This design was run with a modified .lib file in place of the original IHP SG13G2 PDK's. Gate delays, capacitances and power were changed (see the excerpt below), so these are not the results of the original IHP SG13G2. The PDK's .lef, .gds and wire RC files are unchanged.

**src/rtl/mem_port_arbiter_if.sv**
```systemverilog
// Requester and memory-side signals of mem_port_arbiter.
// The l_* members exist only when MPA_LOADER_PORT_EN is defined.
interface mem_port_arbiter_if #(
  parameter int AW = 32,
  parameter int DW = 32
);
  logic          i_req;
  logic [AW-1:0] i_addr;
  logic          i_gnt;
  logic          i_rvalid;
  logic [DW-1:0] i_rdata;

  logic          d_req;
  logic          d_we;
  logic [AW-1:0] d_addr;
  logic [DW-1:0] d_wdata;
  logic          d_gnt;
  logic          d_rvalid;
  logic [DW-1:0] d_rdata;

`ifdef MPA_LOADER_PORT_EN
  logic          l_req;
  logic          l_we;
  logic [AW-1:0] l_addr;
  logic [DW-1:0] l_wdata;
  logic          l_gnt;
  logic          l_rvalid;
  logic [DW-1:0] l_rdata;
`endif

  logic          mem_en;
  logic          mem_we;
  logic [AW-1:0] mem_addr;
  logic [DW-1:0] mem_wdata;
  logic [DW-1:0] mem_rdata;

  // Requesters and the memory macro side
  modport master (
    output i_req, i_addr,
    input  i_gnt, i_rvalid, i_rdata,
    output d_req, d_we, d_addr, d_wdata,
    input  d_gnt, d_rvalid, d_rdata,
`ifdef MPA_LOADER_PORT_EN
    output l_req, l_we, l_addr, l_wdata,
    input  l_gnt, l_rvalid, l_rdata,
`endif
    input  mem_en, mem_we, mem_addr, mem_wdata,
    output mem_rdata
  );

  // Arbiter side
  modport slave (
    input  i_req, i_addr,
    output i_gnt, i_rvalid, i_rdata,
    input  d_req, d_we, d_addr, d_wdata,
    output d_gnt, d_rvalid, d_rdata,
`ifdef MPA_LOADER_PORT_EN
    input  l_req, l_we, l_addr, l_wdata,
    output l_gnt, l_rvalid, l_rdata,
`endif
    output mem_en, mem_we, mem_addr, mem_wdata,
    input  mem_rdata
  );
endinterface

```
**src/rtl/mem_port_arbiter.sv**
```systemverilog
// Round-robin I/D arbiter for a single-port synchronous memory, with read-response routing
// and a saturating conflict counter. MPA_LOADER_PORT_EN adds a top-priority loader port.
module mem_port_arbiter #(
  parameter int AW = 32,
  parameter int DW = 32,
  parameter int CW = 16
) (
  input  logic                clk,
  input  logic                rst,
  mem_port_arbiter_if.slave   bus,
  output logic [CW-1:0]       conflict_cnt
);

  typedef enum logic { PORT_I, PORT_D } port_e;

`ifdef MPA_LOADER_PORT_EN
  typedef enum logic [1:0] { OWN_NONE, OWN_I, OWN_D, OWN_L } owner_e;
`else
  typedef enum logic [1:0] { OWN_NONE, OWN_I, OWN_D } owner_e;
`endif

  port_e         last;
  owner_e        owner;
  logic          i_gnt;
  logic          d_gnt;
  logic          l_gnt;
  logic [1:0]    n_req;
  logic [AW-1:0] addr_mux;
  logic [DW-1:0] wdata_mux;
  logic          we_mux;

  // Grants are forced low while reset is asserted, not just registered state.
  always_comb begin
    l_gnt = 1'b0;
    i_gnt = 1'b0;
    d_gnt = 1'b0;
`ifdef MPA_LOADER_PORT_EN
    l_gnt = bus.l_req & rst;
`endif
    if (rst && !l_gnt) begin
      i_gnt = bus.i_req && (!bus.d_req || last == PORT_D);
      d_gnt = bus.d_req && (!bus.i_req || last == PORT_I);
    end
  end

  always_comb begin
    n_req = 2'(bus.i_req) + 2'(bus.d_req);
`ifdef MPA_LOADER_PORT_EN
    n_req = n_req + 2'(bus.l_req);
`endif
  end

  always_comb begin
    addr_mux  = '0;
    wdata_mux = '0;
    we_mux    = 1'b0;
    if (i_gnt) begin
      addr_mux = bus.i_addr;
    end else if (d_gnt) begin
      addr_mux  = bus.d_addr;
      wdata_mux = bus.d_wdata;
      we_mux    = bus.d_we;
    end
`ifdef MPA_LOADER_PORT_EN
    if (l_gnt) begin
      addr_mux  = bus.l_addr;
      wdata_mux = bus.l_wdata;
      we_mux    = bus.l_we;
    end
`endif
  end

  assign bus.i_gnt     = i_gnt;
  assign bus.d_gnt     = d_gnt;
  assign bus.mem_en    = i_gnt | d_gnt | l_gnt;
  assign bus.mem_we    = we_mux;
  assign bus.mem_addr  = addr_mux;
  assign bus.mem_wdata = wdata_mux;

  always_ff @(posedge clk or negedge rst) begin
    if (!rst) begin
      last         <= PORT_D;
      owner        <= OWN_NONE;
      conflict_cnt <= '0;
    end else begin
      // A loader grant leaves the I/D fairness pointer untouched.
      if (i_gnt)      last <= PORT_I;
      else if (d_gnt) last <= PORT_D;

      owner <= OWN_NONE;
      if (i_gnt)                     owner <= OWN_I;
      else if (d_gnt && !bus.d_we)   owner <= OWN_D;
`ifdef MPA_LOADER_PORT_EN
      if (l_gnt) owner <= bus.l_we ? OWN_NONE : OWN_L;
`endif

      if (n_req >= 2'd2 && conflict_cnt != '1)
        conflict_cnt <= conflict_cnt + 1'b1;
    end
  end

  always_comb begin
    bus.i_rvalid = (owner == OWN_I);
    bus.d_rvalid = (owner == OWN_D);
    bus.i_rdata  = bus.i_rvalid ? bus.mem_rdata : '0;
    bus.d_rdata  = bus.d_rvalid ? bus.mem_rdata : '0;
`ifdef MPA_LOADER_PORT_EN
    bus.l_rvalid = (owner == OWN_L);
    bus.l_rdata  = bus.l_rvalid ? bus.mem_rdata : '0;
`endif
  end

endmodule

```
**src/flat_wrapper.sv**
```systemverilog
// flat-port wrapper written by rule: the top's interface ports become plain ports
module mem_port_arbiter_flat 
#(
  parameter int AW = 32,
  parameter int DW = 32,
  parameter int CW = 16
)
  (clk, rst, conflict_cnt, bus_i_req, bus_i_addr, bus_i_gnt, bus_i_rvalid, bus_i_rdata, bus_d_req, bus_d_we, bus_d_addr, bus_d_wdata, bus_d_gnt, bus_d_rvalid, bus_d_rdata, bus_mem_en, bus_mem_we, bus_mem_addr, bus_mem_wdata, bus_mem_rdata);
  mem_port_arbiter_if #(.AW(AW), .DW(DW)) bus_i ();
  input  logic clk;
  input  logic rst;
  output logic [CW-1:0] conflict_cnt;
  input wire logic [$bits(bus_i.i_req)-1:0] bus_i_req;
  input wire logic [$bits(bus_i.i_addr)-1:0] bus_i_addr;
  output wire logic [$bits(bus_i.i_gnt)-1:0] bus_i_gnt;
  output wire logic [$bits(bus_i.i_rvalid)-1:0] bus_i_rvalid;
  output wire logic [$bits(bus_i.i_rdata)-1:0] bus_i_rdata;
  input wire logic [$bits(bus_i.d_req)-1:0] bus_d_req;
  input wire logic [$bits(bus_i.d_we)-1:0] bus_d_we;
  input wire logic [$bits(bus_i.d_addr)-1:0] bus_d_addr;
  input wire logic [$bits(bus_i.d_wdata)-1:0] bus_d_wdata;
  output wire logic [$bits(bus_i.d_gnt)-1:0] bus_d_gnt;
  output wire logic [$bits(bus_i.d_rvalid)-1:0] bus_d_rvalid;
  output wire logic [$bits(bus_i.d_rdata)-1:0] bus_d_rdata;
  output wire logic [$bits(bus_i.mem_en)-1:0] bus_mem_en;
  output wire logic [$bits(bus_i.mem_we)-1:0] bus_mem_we;
  output wire logic [$bits(bus_i.mem_addr)-1:0] bus_mem_addr;
  output wire logic [$bits(bus_i.mem_wdata)-1:0] bus_mem_wdata;
  input wire logic [$bits(bus_i.mem_rdata)-1:0] bus_mem_rdata;
  assign bus_i.i_req = bus_i_req;
  assign bus_i.i_addr = bus_i_addr;
  assign bus_i_gnt = bus_i.i_gnt;
  assign bus_i_rvalid = bus_i.i_rvalid;
  assign bus_i_rdata = bus_i.i_rdata;
  assign bus_i.d_req = bus_d_req;
  assign bus_i.d_we = bus_d_we;
  assign bus_i.d_addr = bus_d_addr;
  assign bus_i.d_wdata = bus_d_wdata;
  assign bus_d_gnt = bus_i.d_gnt;
  assign bus_d_rvalid = bus_i.d_rvalid;
  assign bus_d_rdata = bus_i.d_rdata;
  assign bus_mem_en = bus_i.mem_en;
  assign bus_mem_we = bus_i.mem_we;
  assign bus_mem_addr = bus_i.mem_addr;
  assign bus_mem_wdata = bus_i.mem_wdata;
  assign bus_i.mem_rdata = bus_mem_rdata;
  mem_port_arbiter #(.AW(AW), .DW(DW), .CW(CW)) u_core (.clk(clk), .rst(rst), .bus(bus_i), .conflict_cnt(conflict_cnt));
endmodule
```
**config.mk**
```make
export PLATFORM = ihp-sg13g2
export DESIGN_NAME = mem_port_arbiter_flat
export DESIGN_NICKNAME = d
export VERILOG_FILES = /design/src/rtl/mem_port_arbiter_if.sv /design/src/rtl/mem_port_arbiter.sv /design/src/flat_wrapper.sv
export SDC_FILE = /design/constraint.sdc
export NUM_CORES = 1
export LEC_CHECK = 0
export ABC_AREA = 1
export BUFFER_PORTS_ARGS = -buffer_cell sg13g2_buf_2
export CAP_MARGIN = 20
export CELL_PAD_IN_SITES_DETAIL_PLACEMENT = 0
export CELL_PAD_IN_SITES_GLOBAL_PLACEMENT = 2
export CORE_AREA = 18 18 183 186
export DETAILED_ROUTE_END_ITERATION = 8
export DIE_AREA = 0 0 201 204
export LIB_FILES = /design/modified/sg13g2_stdcell_typ_1p20V_25C.lib
export PLACE_DENSITY = 0.77
export SYNTH_ARGS = -nofsm -noshare
export SYNTH_HDL_FRONTEND = slang
export SYNTH_SLANG_ARGS = --single-unit
```
**constraint.sdc**
```tcl
create_clock -name clk -period 0.9 [get_ports clk]
set_input_delay 0.18 -clock clk [delete_from_list [all_inputs] [get_ports clk]]
set_output_delay 0.18 -clock clk [all_outputs]
set_load 0.02 [all_outputs]
```
**ihp-sg13g2_excerpts/config.mk**
```make
# Some lines of ihp-sg13g2/config.mk
# The design's config.mk overrides what is set with ?=.
export DONT_USE_CELLS += \
sg13g2_lgcp_1 \
sg13g2_sighold \
sg13g2_slgcp_1 \
sg13g2_dfrbp_2
export CORE_MARGIN ?= 17.5
export PLACE_DENSITY ?= 0.65
export MIN_ROUTING_LAYER    ?= Metal2
export MAX_ROUTING_LAYER    ?= Metal5
```
**ihp-sg13g2_excerpts/tech.lef**
```lef
# Some lines of ihp-sg13g2/lef/sg13g2_tech.lef
LAYER Metal2
  TYPE ROUTING ;
  DIRECTION VERTICAL ;
  PITCH 0.48 ;
  WIDTH 0.20 ;
END Metal2
LAYER Metal3
  TYPE ROUTING ;
  DIRECTION HORIZONTAL ;
  PITCH 0.42 ;
  WIDTH 0.20 ;
END Metal3
LAYER Metal4
  TYPE ROUTING ;
  DIRECTION VERTICAL ;
  PITCH 0.48 ;
  WIDTH 0.20 ;
END Metal4
LAYER Metal5
  TYPE ROUTING ;
  DIRECTION HORIZONTAL ;
  PITCH 0.42 ;
  WIDTH 0.20 ;
END Metal5
# Some lines of ihp-sg13g2/lef/sg13g2_stdcell.lef
SITE CoreSite
  CLASS CORE ;
  SIZE 0.48 BY 3.78 ;
END CoreSite
```
**ihp-sg13g2_excerpts/setRC.tcl**
```tcl
# Some lines of ihp-sg13g2/setRC.tcl
# Resistance in kohm and capacitance in pF, per um of wire. Final timing uses extracted values instead.
set_layer_rc -layer Metal2 -resistance 2.53519E-03 -capacitance 1.69121E-04
set_layer_rc -layer Metal3 -resistance 1.54329E-03 -capacitance 1.82832E-04
set_layer_rc -layer Metal4 -resistance 6.31424E-04 -capacitance 1.66454E-04
set_layer_rc -layer Metal5 -resistance 6.84051E-04 -capacitance 8.57431E-05
set_wire_rc -signal -resistance 2.07259E-03 -capacitance 1.73072E-04
set_wire_rc -clock -resistance 2.48603E-03 -capacitance 1.44812E-04
```
**ihp-sg13g2_excerpts/modified/cells.lib**
```liberty
/* Modified .lib (not the original IHP SG13G2 values) */
/* Excerpt of the modified library that the flow read. It holds, for a selection of cell families,
   the type with the most total area after synthesis (run 1). Some cells of the worst setup path
   after synthesis (run 1) are included. Delay tables are given for some arcs of that path, cut to
   the rows and columns near its slews and loads. The other tables are samples, cut to their first
   index points. Everything else is left out. */
/* /design/modified/sg13g2_stdcell_typ_1p20V_25C.lib (modified) */
library (sg13g2_stdcell_typ_1p20V_25C) {
  delay_model : table_lookup;
  capacitive_load_unit (1,pf);
  leakage_power_unit : "1pW";
  time_unit : "1ns";
  voltage_unit : "1V";
  input_threshold_pct_fall : 50;
  input_threshold_pct_rise : 50;
  nom_voltage : 1.2;
  output_threshold_pct_fall : 50;
  output_threshold_pct_rise : 50;
  slew_lower_threshold_pct_fall : 20;
  slew_lower_threshold_pct_rise : 20;
  slew_upper_threshold_pct_fall : 80;
  slew_upper_threshold_pct_rise : 80;
  power_lut_template (POWER_7x7ds1) {
    variable_1 : input_transition_time;
    variable_2 : total_output_net_capacitance;
  }
  lu_table_template (TIMING_DELAY_7x7ds1) {
    variable_1 : input_net_transition;
    variable_2 : total_output_net_capacitance;
  }
  power_lut_template (passive_POWER_7x1ds1) {
    variable_1 : input_transition_time;
  }
  cell (sg13g2_a21oi_1) {
    area : 9.072;
    cell_leakage_power : 125.925;
    pin (Y) {
      direction : "output";
      function : "!((A1*A2)+B1)";
      timing () {
        related_pin : "A1";
        timing_sense : negative_unate;
        timing_type : combinational;
        cell_rise (TIMING_DELAY_7x7ds1) {
          index_1 ("0.0186, 0.0966");
          index_2 ("0.001, 0.0234, 0.039");
          values ( \
            "0.0347135, 0.13224, 0.198865", \
            "0.0537594, 0.15626, 0.223198" \
          );
        }
      }
    }
    pin (A1) {
      direction : "input";
      capacitance : 0.00382768;
      rise_capacitance : 0.00379212;
      fall_capacitance : 0.00386324;
    }
    pin (A2) {
      direction : "input";
      capacitance : 0.00387285;
      rise_capacitance : 0.00393169;
      fall_capacitance : 0.00381401;
    }
    pin (B1) {
      direction : "input";
      capacitance : 0.00365543;
      rise_capacitance : 0.00374498;
      fall_capacitance : 0.00356589;
    }
  }
  cell (sg13g2_buf_1) {
    area : 7.2576;
    cell_leakage_power : 218.428;
    pin (X) {
      direction : "output";
      function : "A";
    }
    pin (A) {
      direction : "input";
      capacitance : 0.00190125;
      rise_capacitance : 0.00192589;
      fall_capacitance : 0.0018766;
    }
  }
  cell (sg13g2_buf_8) {
    area : 23.5872;
    pin (X) {
      direction : "output";
      function : "A";
      timing () {
        related_pin : "A";
        timing_sense : positive_unate;
        timing_type : combinational;
        cell_fall (TIMING_DELAY_7x7ds1) {
          index_1 ("0.0186, 0.0966");
          index_2 ("0.001, 0.1872, 0.312");
          values ( \
            "0.0441286, 0.0900088, 0.115011", \
            "0.0701386, 0.116866, 0.14191" \
          );
        }
      }
    }
    pin (A) {
      direction : "input";
      capacitance : 0.00719526;
      rise_capacitance : 0.00731543;
      fall_capacitance : 0.00707508;
    }
  }
  cell (sg13g2_dfrbpq_1) {
    area : 48.9888;
    cell_leakage_power : 1041.45;
    pin (Q) {
      direction : "output";
      function : "IQ";
      timing () {
        related_pin : "CLK";
        timing_sense : non_unate;
        timing_type : rising_edge;
        cell_rise (TIMING_DELAY_7x7ds1) {
          index_1 ("0.0186, 0.0966, 0.174");
          index_2 ("0.001, 0.0234, 0.039");
          values ( \
            "0.15006, 0.212694, 0.254277", \
            "0.186128, 0.249314, 0.291009", \
            "0.21077, 0.27384, 0.315524" \
          );
        }
      }
    }
    pin (CLK) {
      direction : "input";
      capacitance : 0.00304665;
      rise_capacitance : 0.00326629;
      fall_capacitance : 0.0027904;
      internal_power () {
        rise_power (passive_POWER_7x1ds1) {
          index_1 ("0.0186, 0.0966");
          values ( \
            "0.0173435, 0.016737" \
          );
        }
      }
    }
    pin (D) {
      direction : "input";
      capacitance : 0.00156158;
      rise_capacitance : 0.00155048;
      fall_capacitance : 0.00157269;
    }
    pin (RESET_B) {
      direction : "input";
      capacitance : 0.00559533;
      rise_capacitance : 0.00560625;
      fall_capacitance : 0.00558622;
    }
    ff (IQ,IQN) {
      clear : "RESET_B'";
      clocked_on : "CLK";
      next_state : "D";
    }
  }
  cell (sg13g2_inv_1) {
    area : 5.4432;
    cell_leakage_power : 124.746;
    pin (Y) {
      direction : "output";
      function : "!(A)";
      internal_power () {
        related_pin : "A";
        rise_power (POWER_7x7ds1) {
          index_1 ("0.0186, 0.0966, 0.174");
          index_2 ("0.001, 0.0234");
          values ( \
            "0.00203462, 0.00261639", \
            "0.00203401, 0.00229254", \
            "0.00227988, 0.0022179" \
          );
        }
      }
    }
    pin (A) {
      direction : "input";
      capacitance : 0.00301082;
      rise_capacitance : 0.00306516;
      fall_capacitance : 0.0029565;
    }
  }
  cell (sg13g2_inv_2) {
    area : 7.2576;
    pin (Y) {
      direction : "output";
      function : "!(A)";
      timing () {
        related_pin : "A";
        timing_sense : negative_unate;
        timing_type : combinational;
        cell_rise (TIMING_DELAY_7x7ds1) {
          index_1 ("0.0186, 0.0966");
          index_2 ("0.001, 0.0468");
          values ( \
            "0.011802, 0.0556394", \
            "0.0222179, 0.0836326" \
          );
        }
      }
    }
    pin (A) {
      direction : "input";
      capacitance : 0.00595862;
      rise_capacitance : 0.00606522;
      fall_capacitance : 0.00585202;
    }
  }
  cell (sg13g2_nand2_1) {
    area : 7.2576;
    cell_leakage_power : 101.557;
    pin (Y) {
      direction : "output";
      function : "!(A*B)";
      timing () {
        related_pin : "A";
        timing_sense : negative_unate;
        timing_type : combinational;
        cell_fall (TIMING_DELAY_7x7ds1) {
          index_1 ("0.0186, 0.0966");
          index_2 ("0.001, 0.0234");
          values ( \
            "0.0229135, 0.0943479", \
            "0.0402277, 0.125855" \
          );
        }
      }
      internal_power () {
        related_pin : "B";
        rise_power (POWER_7x7ds1) {
          index_1 ("0.0186, 0.0966");
          index_2 ("0.001, 0.0234");
          values ( \
            "0.00375957, 0.00404393", \
            "0.00346555, 0.00378157" \
          );
        }
      }
    }
    pin (A) {
      direction : "input";
      capacitance : 0.00372285;
      rise_capacitance : 0.00377666;
      fall_capacitance : 0.00366904;
    }
    pin (B) {
      direction : "input";
      capacitance : 0.00384177;
      rise_capacitance : 0.00399388;
      fall_capacitance : 0.00368966;
    }
  }
  cell (sg13g2_nor2b_1) {
    area : 9.072;
    cell_leakage_power : 182.361;
    pin (Y) {
      direction : "output";
      function : "!(A+!B_N)";
    }
    pin (A) {
      direction : "input";
      capacitance : 0.00289425;
      rise_capacitance : 0.00296741;
      fall_capacitance : 0.00282108;
    }
    pin (B_N) {
      direction : "input";
      capacitance : 0.00224327;
      rise_capacitance : 0.00227317;
      fall_capacitance : 0.00221338;
    }
  }
  cell (sg13g2_nor2b_2) {
    area : 12.7008;
    pin (Y) {
      direction : "output";
      function : "!(A+!B_N)";
      timing () {
        related_pin : "A";
        timing_sense : negative_unate;
        timing_type : combinational;
        cell_rise (TIMING_DELAY_7x7ds1) {
          index_1 ("0.0966, 0.174");
          index_2 ("0.001, 0.0468");
          values ( \
            "0.0548967, 0.2164", \
            "0.0660224, 0.25233" \
          );
        }
      }
    }
    pin (A) {
      direction : "input";
      capacitance : 0.00561493;
      rise_capacitance : 0.0057697;
      fall_capacitance : 0.00546018;
    }
    pin (B_N) {
      direction : "input";
      capacitance : 0.00265367;
      rise_capacitance : 0.00269777;
      fall_capacitance : 0.00260956;
    }
  }
  cell (sg13g2_o21ai_1) {
    area : 9.072;
    cell_leakage_power : 271.01;
    pin (Y) {
      direction : "output";
      function : "!((A1+A2)*B1)";
      timing () {
        related_pin : "A1";
        timing_sense : negative_unate;
        timing_type : combinational;
        cell_rise (TIMING_DELAY_7x7ds1) {
          index_1 ("0.0186, 0.0966");
          index_2 ("0.001, 0.0234");
          values ( \
            "0.0634994, 0.212446", \
            "0.0905809, 0.24323" \
          );
        }
      }
    }
    pin (A1) {
      direction : "input";
      capacitance : 0.00418072;
      rise_capacitance : 0.00429558;
      fall_capacitance : 0.00406586;
    }
    pin (A2) {
      direction : "input";
      capacitance : 0.00414234;
      rise_capacitance : 0.00437415;
      fall_capacitance : 0.00391054;
    }
    pin (B1) {
      direction : "input";
      capacitance : 0.00397994;
      rise_capacitance : 0.00409153;
      fall_capacitance : 0.00386835;
    }
  }
  cell (sg13g2_xnor2_1) {
    area : 14.5152;
    cell_leakage_power : 278.517;
    pin (Y) {
      direction : "output";
      function : "!(A^B)";
      timing () {
        related_pin : "A";
        timing_sense : non_unate;
        timing_type : combinational;
        cell_rise (TIMING_DELAY_7x7ds1) {
          index_1 ("0.0186, 0.0966, 0.174");
          index_2 ("0.001, 0.0234, 0.039");
          values ( \
            "0.0565719, 0.193872, 0.287401", \
            "0.0852153, 0.227326, 0.321234", \
            "0.103009, 0.256222, 0.350941" \
          );
        }
      }
    }
    pin (A) {
      direction : "input";
      capacitance : 0.0059591;
      rise_capacitance : 0.00599428;
      fall_capacitance : 0.00592392;
    }
    pin (B) {
      direction : "input";
      capacitance : 0.00539361;
      rise_capacitance : 0.00541619;
      fall_capacitance : 0.00537103;
    }
  }
}
```
(results with the modified .lib)
# Word-level counts from Yosys, hierarchy flattened
# Cells that the tools add are included.
# totals
reg_bits,19
inputBits,133
elab_cells,35
# op_classes
n_addsub,2
order_cmp,1
n_eq_ne,3
n_mux,14
n_bitwise,2
reduce_logical,10
# op_table
op,n
two-way mux 32 bit,6
"adder 16 x 1 -> 16 bit, second input constant",1
"inequality test 16 bit, second input constant",1
two-way mux 1 bit,6
logical AND 1 bit,4
two-way mux 2 bit,2
logical NOT 1 bit,3
adder 1 x 1 -> 2 bit,1
"== test 2 x 1 -> 1 bit, second input constant",1
"== test 2 bit, second input constant",1
"greater-or-equal comparator 2 bit, second input constant",1
logical OR 1 bit,2
nonzero test 2 bit,1
NOT 1 bit,1
bitwise OR 1 bit,1

# Longest topological paths before layout
# Gate-level depths: netlist (run 1).
# depth
word_depth,7
depth_mapped,13
ltp_nobuf,13

# Least setup slack after synthesis (run 1)
# No wires, ideal clock.
# synth_timing
path_type,register to register
startpoint,register u_core.conflict_cnt[0]
endpoint,register u_core.conflict_cnt[11]
setup_ns,0.117
arrival_ns,0.995
required_ns,0.783
setup_slack_ns,-0.212
path_stages_with_launch,13
n_path_buf,1
cell_sequence,dfrbpq_1 nand3_1 inv_1 nand4_1 inv_1 nand4_1 nor2b_2 nand2_1 inv_2 nand2_2 buf_8 nand3_1 nor2b_1
# synth_between
elab_chain_cells,2
word_cells_on_any_way,3
cone_classes,1 x add/sub; 1 x eq/ne; 1 x reduce/logical
# synth_lines
element,line_no,source
"start, declared",mem_port_arbiter.sv:11,output logic [CW-1:0] conflict_cnt
"start signal, assigned",mem_port_arbiter.sv:98,conflict_cnt <= conflict_cnt + 1'b1;
branches (longest 2 deep; another with adder 16 x 1 -> 16 bit),--,
# Several ways; the timed one is not identified.
# A chain may end at the register's enable or synchronous reset.

# Worst setup path after layout (run 1)
# layout_timing
startpoint,register u_core.conflict_cnt[2]
endpoint,register u_core.conflict_cnt[6]
# The elaborated chain is that of the path after synthesis.

# Use of the excerpt's cells after synthesis (run 1)
# synth_cells_by_type
cell,n,area_um2
nand2_1,144,1045.1
dfrbpq_1,19,930.8
inv_1,144,783.8
o21ai_1,33,299.4
xnor2_1,9,130.6
buf_1,16,116.1
a21oi_1,6,54.4
nor2b_1,3,27.2
buf_8,1,23.6
inv_2,2,14.5
nor2b_2,1,12.7
other types (9),30,293.9
total,408,3732.2

# Cell delays on the worst setup path before layout (run 1)
# No wires, ideal clock.
# synth_path_start
path_type,register to register
launch_clock_arrival_ns,0.0000
# synth_arcs
cell,arc,edges,input_slew_ns,output_load_pF,cell_delay_ns
dfrbpq_1,CLK to Q,rise to rise,0.0000,0.0377,0.2421
nand3_1,B to Y,rise to fall,0.1540,0.0094,0.1142
inv_1,A to Y,fall to rise,0.0874,0.0037,0.0317
nand4_1,A to Y,rise to fall,0.0247,0.0058,0.0741
inv_1,A to Y,fall to rise,0.0831,0.0078,0.0407
nand4_1,A to Y,rise to fall,0.0338,0.0084,0.0927
nor2b_2,A to Y,fall to rise,0.1049,0.0078,0.0804
nand2_1,A to Y,rise to fall,0.0695,0.0058,0.0517
inv_2,A to Y,fall to rise,0.0436,0.0111,0.0260
nand2_2,A to Y,rise to fall,0.0226,0.0144,0.0446
buf_8,A to X,fall to fall,0.0515,0.0374,0.0641
nand3_1,B to Y,fall to rise,0.0213,0.0077,0.0377
nor2b_1,B_N to Y,rise to rise,0.0506,0.0016,0.0951
# synth_capture
arrival_ns,0.9953
required_ns,0.7832
setup_slack_ns,-0.2121

(results with the modified .lib)
==> results.cfg, run 1 <==
[worst_setup_path]
crit_start = u_core.conflict_cnt[2]
cp.arrival_ps = 1030
worstPathRequired_ps = 880
cp-start-kind = flop
timing.rr.start = u_core.conflict_cnt[2]
rr_worst_depth = 15
cp_max_fo = 2
critPathCaptureType = flop
path_class = reg -> reg

[final_layout]
drive_gt1_frac = 0.444
synthToLayoutAreaGrowth_pct = 102
ff_latch_area_um2 = 938
fin_cells = 780
n_antenna_cell = 0
num-nets-final = 912
multi_input_area_mm2 = 0.00188
fillers = 1996

[synthesis]
ys_warn_count = 1
ys_seq_elements = 19
seq_area_frac_synth = 0.249
syn_area_mm2 = 0.00373
synth_cells = 408
ys.flop_type = dfrbpq_1
syn_nets = 541
ys_types = 20
syn_area_per_cell_um2 = 9.15

[die]
dieArea_mm2 = 0.0410
tap-cell-count = 0
io_pins = 283
die_w_um = 201
initial_utilization = 0.136
fp.dieH_um = 204
core_area_mm2 = 0.0274
fp-row-count = 44

[clocking]
cts-root-buf = buf_8
clock_path_buffers = 2
cts_buffers = 5
clk_latency_ps = 90
clock_sinks = 19
cts_tree = done
cts_hold_buf = 0
path_clk_slew_ps = 20
htreeDepth = 2

[routing]
route.metal3.wl_um = 8910
drt-initial-drc-count = 76
routedWlPerCell_um = 22.5
vias = 3332
route.antenna.remaining_nets = 0
dr.pass1.iters = 4
route.metal4.wl_um = 102
drt-vias-per-instance = 4.27
routed_wl_um = 17500
wl_metal2_um = 8520
drc = 0

[job]
maxCapViolations = 0

[timing]
fin_crit_sh = 1.17
setup-violations-final = 16
fin_ws_ps = -155
timing.fmax_ghz = 0.948
post-route-min-period_ps = 1050
hold_viol = 0
grt_setup_unrepaired = true
worst_pin_slew_ps = 166
timing.clock.skew_ps = 2.43
fanout_violations = 0
max_slew_margin = 0.934
timing.final.max_slew_violations = 0

[placement]
place.gp.congestion = 0.616
dp_hpwl_um = 15500
portBuffers = 282
place_inst = 753

[power_and_ir_drop]
powerDensity_mw_per_mm2 = 597
leakage_nw = 1830
ir_worst_vdd_mv = 11.7
p_total_mw = 4.50

[global_routing]
first_global_vias = 3398
grt_overflow = 0
grt_usage = 0.0515
grt_pass1_wl_um = 24000
antenna_found_initial = 0
grt_max_degree = 9

[outcome]
status = finished with violations
violations = negative setup slack

[hold_path]
whs_path_depth = 3
hold_class = in -> reg
hold_start = bus_d_we
[final timing paths]
path / to / slack (ps)
setup / recovery: u_core.conflict_cnt[6] / -150
hold / removal: u_core.owner[1] / 230
setup reg to reg: u_core.conflict_cnt[6] / -150
hold reg to reg: u_core.conflict_cnt[15] / 260
max in group asynchronous: u_core.conflict_cnt[10] / 300
min in group asynchronous: u_core.conflict_cnt[1] / 400
[layout make-up]
class,instances,share of cell area
clock buffers,8,0.0195
inverters,146,0.107
multi-input cells,226,0.249
flip-flops and latches,19,0.124
repair buffers,381,0.500
[layout by cell type (no fill, tap or decap)]
cell / instances
a21o_1: 1
a21oi_1: 4
a21oi_2: 2
a22oi_1: 1
buf_1: 60
buf_16: 2
buf_2: 294
buf_4: 6
buf_8: 27
dfrbpq_1: 15
dfrbpq_2: 4
inv_1: 139
inv_2: 7
nand2_1: 142
nand2_2: 3
nand2b_1: 6
nand3_1: 11
nand3b_1: 3
nand4_1: 4
nor2_1: 2
nor2b_1: 3
nor2b_2: 1
nor3_1: 1
o21ai_1: 33
xnor2_1: 9
[state kept, by name (all words and copies together), names as in the netlist]
| name | cells |
|---|---|
| u_core.conflict_cnt | 16 |
| u_core.owner | 2 |
| u_core.last | 1 |
[per-layer routing]
layer / global-route usage / up-vias / share of wire
Metal5: 0 / - / 0
Metal4: 0 / 0 / 0.0058
Metal3: 0.0940 / 16 / 0.51
Metal2: 0.113 / 1422 / 0.49
Metal1: - / 1894 / -
[timing repair]
| action | 4_1_cts | 5_1_grt |
|---|---|---|
| setup endpoints to repair | 38 | 113 |
| pin swaps | 6 | 15 |
| setup buffers | 20 | 5 |
| gates resized for setup | 12 | 55 |
[where the power goes]
part	switching [mW]	total, mW	internal (mW)
clock	0.234	0.758	0.522
combinational	0.780	1.60	0.817
sequential	0.0438	2.15	2.10
total	1.06	4.50	3.44
[through the flow]
| step | TNS, ps | hold slack (ps) | instance area, um2 | setup slack, ps | util |
|---|---|---|---|---|---|
| floorplan | -2000 | 265 | 3750 | -153 | - |
| global placement | -1870 | 262 | 6780 | -129 | 0.248 |
| detailed placement | -2460 | 261 | 6780 | -169 | 0.248 |
| CTS | -1570 | 236 | 7080 | -110 | 0.258 |
| global route | -4490 | 246 | 7540 | -278 | 0.276 |
| finish | -2200 | 231 | 7540 | -155 | 0.276 |
[synthesized netlist by cell type, types with 2 or more instances]
library cell / number / area [um2]
dfrbpq_1: 19 / 931
nor2_1: 2 / 14.5
inv_1: 144 / 784
nand4_1: 4 / 43.5
nor2b_1: 3 / 27.2
nand3_1: 11 / 99.8
a21oi_1: 6 / 54.4
xnor2_1: 9 / 131
inv_2: 2 / 14.5
nand2b_1: 6 / 54.4
nand2_1: 144 / 1050
buf_1: 16 / 116
o21ai_1: 33 / 299
nand3b_1: 3 / 38.1
[logic make-up after synthesis]
logic type | Yosys count | synth area share
AO/OA/AOI/OAI | 41 | 0.101
XOR/XNOR | 9 | 0.0350
buffers and inverters | 163 | 0.251
flip-flops | 19 | 0.249
AND/OR/NAND/NOR | 176 | 0.363
[worst max-delay path, cell delays in order, from the launching register on]
cell and delay [ps]:
dfrbpq_2 170, nand3_1 70, inv_1 30, nand4_1 80
inv_1 50, buf_1 50, buf_1 40, buf_1 40
buf_1 40, buf_1 40, buf_1 40, buf_2 50
buf_1 40, buf_1 40, nand3_1 60, xnor2_1 90
No activity file was read; power rests on OpenSTA's default activity.
==> run 2: changes to the inputs <==
- ABC_AREA: 1 -> default
- CORE_AREA: 18 18 183 186 -> 18 18 176 179
- DIE_AREA: 0 0 201 204 -> 0 0 194 197
- PLACE_DENSITY: 0.77 -> 0.75
- clock period: 0.9 -> 0.93 ns (I/O delays scaled with it)
(results with the modified .lib)
==> results.cfg, run 2 <==
[routing]
routed_wl_um = 16500
route.metal3.wl_um = 7640
drt-initial-drc-count = 86
wl_metal2_um = 8730
vias = 2848
drc = 0
drt-vias-per-instance = 4.62
dr.pass1.iters = 4
route.antenna.remaining_nets = 0
routedWlPerCell_um = 26.8
route.metal4.wl_um = 160

[worst_setup_path]
rr_worst_depth = 5
rr_endpoint = u_core.conflict_cnt[14]
timing.rr.start = u_core.conflict_cnt[2]
slowest_delay_ps = 210
path_delay_family = simple AND/OR/NAND/NOR gates
rrSetupSlack_ps = -50
worstPathCellList = nand4_1 -> or3_1 -> buf_2 -> nor4_2 -> mux2_1
path_class = reg -> reg
cp.arrival_ps = 960
cp-start-kind = flop
critPathBufInv = 1
cp_max_fo = 4
critPathSlowestCell = mux2_1
worstPathRequired_ps = 910
critPathCaptureType = flop

[final_layout]
layout_common_cells = buf_2, and2_1, inv_1, buf_1, a22oi_1
synthToLayoutAreaGrowth_pct = 107
top_register = u_core.conflict_cnt
largest_reg_flops = 16
n_antenna_cell = 0
reg.largest.list = u_core.conflict_cnt x16, u_core.owner x2, u_core.last x1
num-nets-final = 748
final_common_cell = buf_2
drive_gt1_frac = 0.567
fin_cells = 616

[power_and_ir_drop]
powerDensity_mw_per_mm2 = 667
ir_worst_vdd_mv = 7.70
leakage_nw = 1700

[placement]
place.gp.congestion = 0.639
portBuffers = 282
place_inst = 596
dp_hpwl_um = 14600

[clocking]
cts_tree = done
clock_path_buffers = 2
cts_buffers = 5
path_clk_slew_ps = 20
cts-root-buf = buf_8
clk_latency_ps = 90
cts_hold_buf = 0
htreeDepth = 2
clock_sinks = 19

[die]
io_pins = 283
core_area_mm2 = 0.0250
tap-cell-count = 0
die_w_um = 194
fp.dieH_um = 197
dieArea_mm2 = 0.0382
fp-row-count = 42
initial_utilization = 0.127

[timing]
hold_viol = 0
grt_setup_unrepaired = true
fin_crit_sh = 1.05
timing.clock.skew_ps = 0.713
timing.final.max_slew_violations = 0
worst_pin_slew_ps = 170
timing.fmax_ghz = 1.02
setup-violations-final = 6
max_slew_margin = 0.932
fin_tns_setup_ps = -201
fin_ws_ps = -48.1
post-route-min-period_ps = 978
fanout_violations = 0

[hold_path]
holdPathEnd = u_core.owner[1]
whs_path_depth = 2
hold_class = in -> reg
hold_start = bus_d_we

[synthesis]
ys.flop_type = dfrbpq_1
ys_types = 23
synth_area_leader_cell = dfrbpq_1
seq_area_frac_synth = 0.293
syn_nets = 403
ys_top_cells_by_area = dfrbpq_1, and2_1, a22oi_1
ys_warn_count = 1
synth_most_common_cell = and2_1
syn_area_per_cell_um2 = 11.8
synthTopCellsByCount = and2_1, inv_1, a22oi_1, dfrbpq_1, buf_1
synth_cells = 270
syn_area_mm2 = 0.00318
yosysTopAreaCellShare = 0.293
ys_seq_elements = 19

[global_routing]
first_global_vias = 3018
grt_max_degree = 9
grt_usage = 0.0530
grt_pass1_wl_um = 23100
grt_overflow = 0
antenna_found_initial = 0

[job]
maxCapViolations = 0

[outcome]
status = finished with violations
violations = negative setup slack
run 2: logic make-up (layout without fill, tap and decap cells):
| family | after synthesis | in the layout | share of synthesized area |
|---|---|---|---|
| AND/OR/NAND/NOR | 139 | 139 | 0.400 |
| buffers and inverters | 59 | 405 | 0.114 |
| AO/OA/AOI/OAI | 42 | 42 | 0.139 |
| flip-flops | 19 | 19 | 0.293 |
| XOR/XNOR | 8 | 8 | 0.0366 |
| multiplexers | 3 | 3 | 0.0171 |
run 2: metrics by stage:
stage	instance area, um2	hold WS [ps]	setup WS [ps]	power, mW	utilization
after floorplan	3200	239	-176	2.87	-
after CTS	6420	202	-61.4	4.40	0.257
after global routing	6590	208	-106	4.57	0.264
after global placement	6100	267	-68.7	3.62	0.244
final	6590	199	-48.1	4.40	0.264
after detailed placement	6100	270	-90.1	3.64	0.244
run 2: worst register-to-register path: stages, from the launching register on:
cell,delay [ps]
dfrbpq_2,170
nand4_1,100
or3_1,150
buf_2,60
nor4_2,170
mux2_1,210
run 2: layout make-up:
class | count | area [um2]
Fill cell | 1789 | 18400
Timing Repair Buffer | 356 | 3300
Multi-Input combinational cell | 192 | 1970
Sequential cell | 19 | 947
Inverter | 41 | 223
Clock buffer | 8 | 147
run 2: how the worst max path moves through the flow:
stage	start	end	slack (ps)	cells past startpoint
floorplan	u_core.conflict_cnt[2]	u_core.conflict_cnt[14]	-180	5
global placement	bus_d_req	u_core.conflict_cnt[11]	-70	8
global route	u_core.conflict_cnt[2]	u_core.conflict_cnt[14]	-110	5
detailed placement	bus_d_req	u_core.conflict_cnt[14]	-90	6
CTS	u_core.conflict_cnt[7]	u_core.conflict_cnt[14]	-60	5
finish	u_core.conflict_cnt[2]	u_core.conflict_cnt[14]	-50	5
run 2: repair_timing:
item	4_1_cts	5_1_grt
endpoints found under the setup margin	106	130
pin swaps	1	10
setup buffers	10	5
resized for setup	25	29
run 2: power by group:
part	internal [mW]	switching (mW)
registers	2.11	0.0542
logic	0.749	0.766
clock network	0.505	0.209
run 2: metal layers:
layer / share of wire / global-route usage / up-vias
Metal5: 0 / 0 / -
Metal2: 0.53 / 0.128 / 1238
Metal4: 0.0097 / 0 / 0
Metal3: 0.46 / 0.0873 / 40
Metal1: - / - / 1570
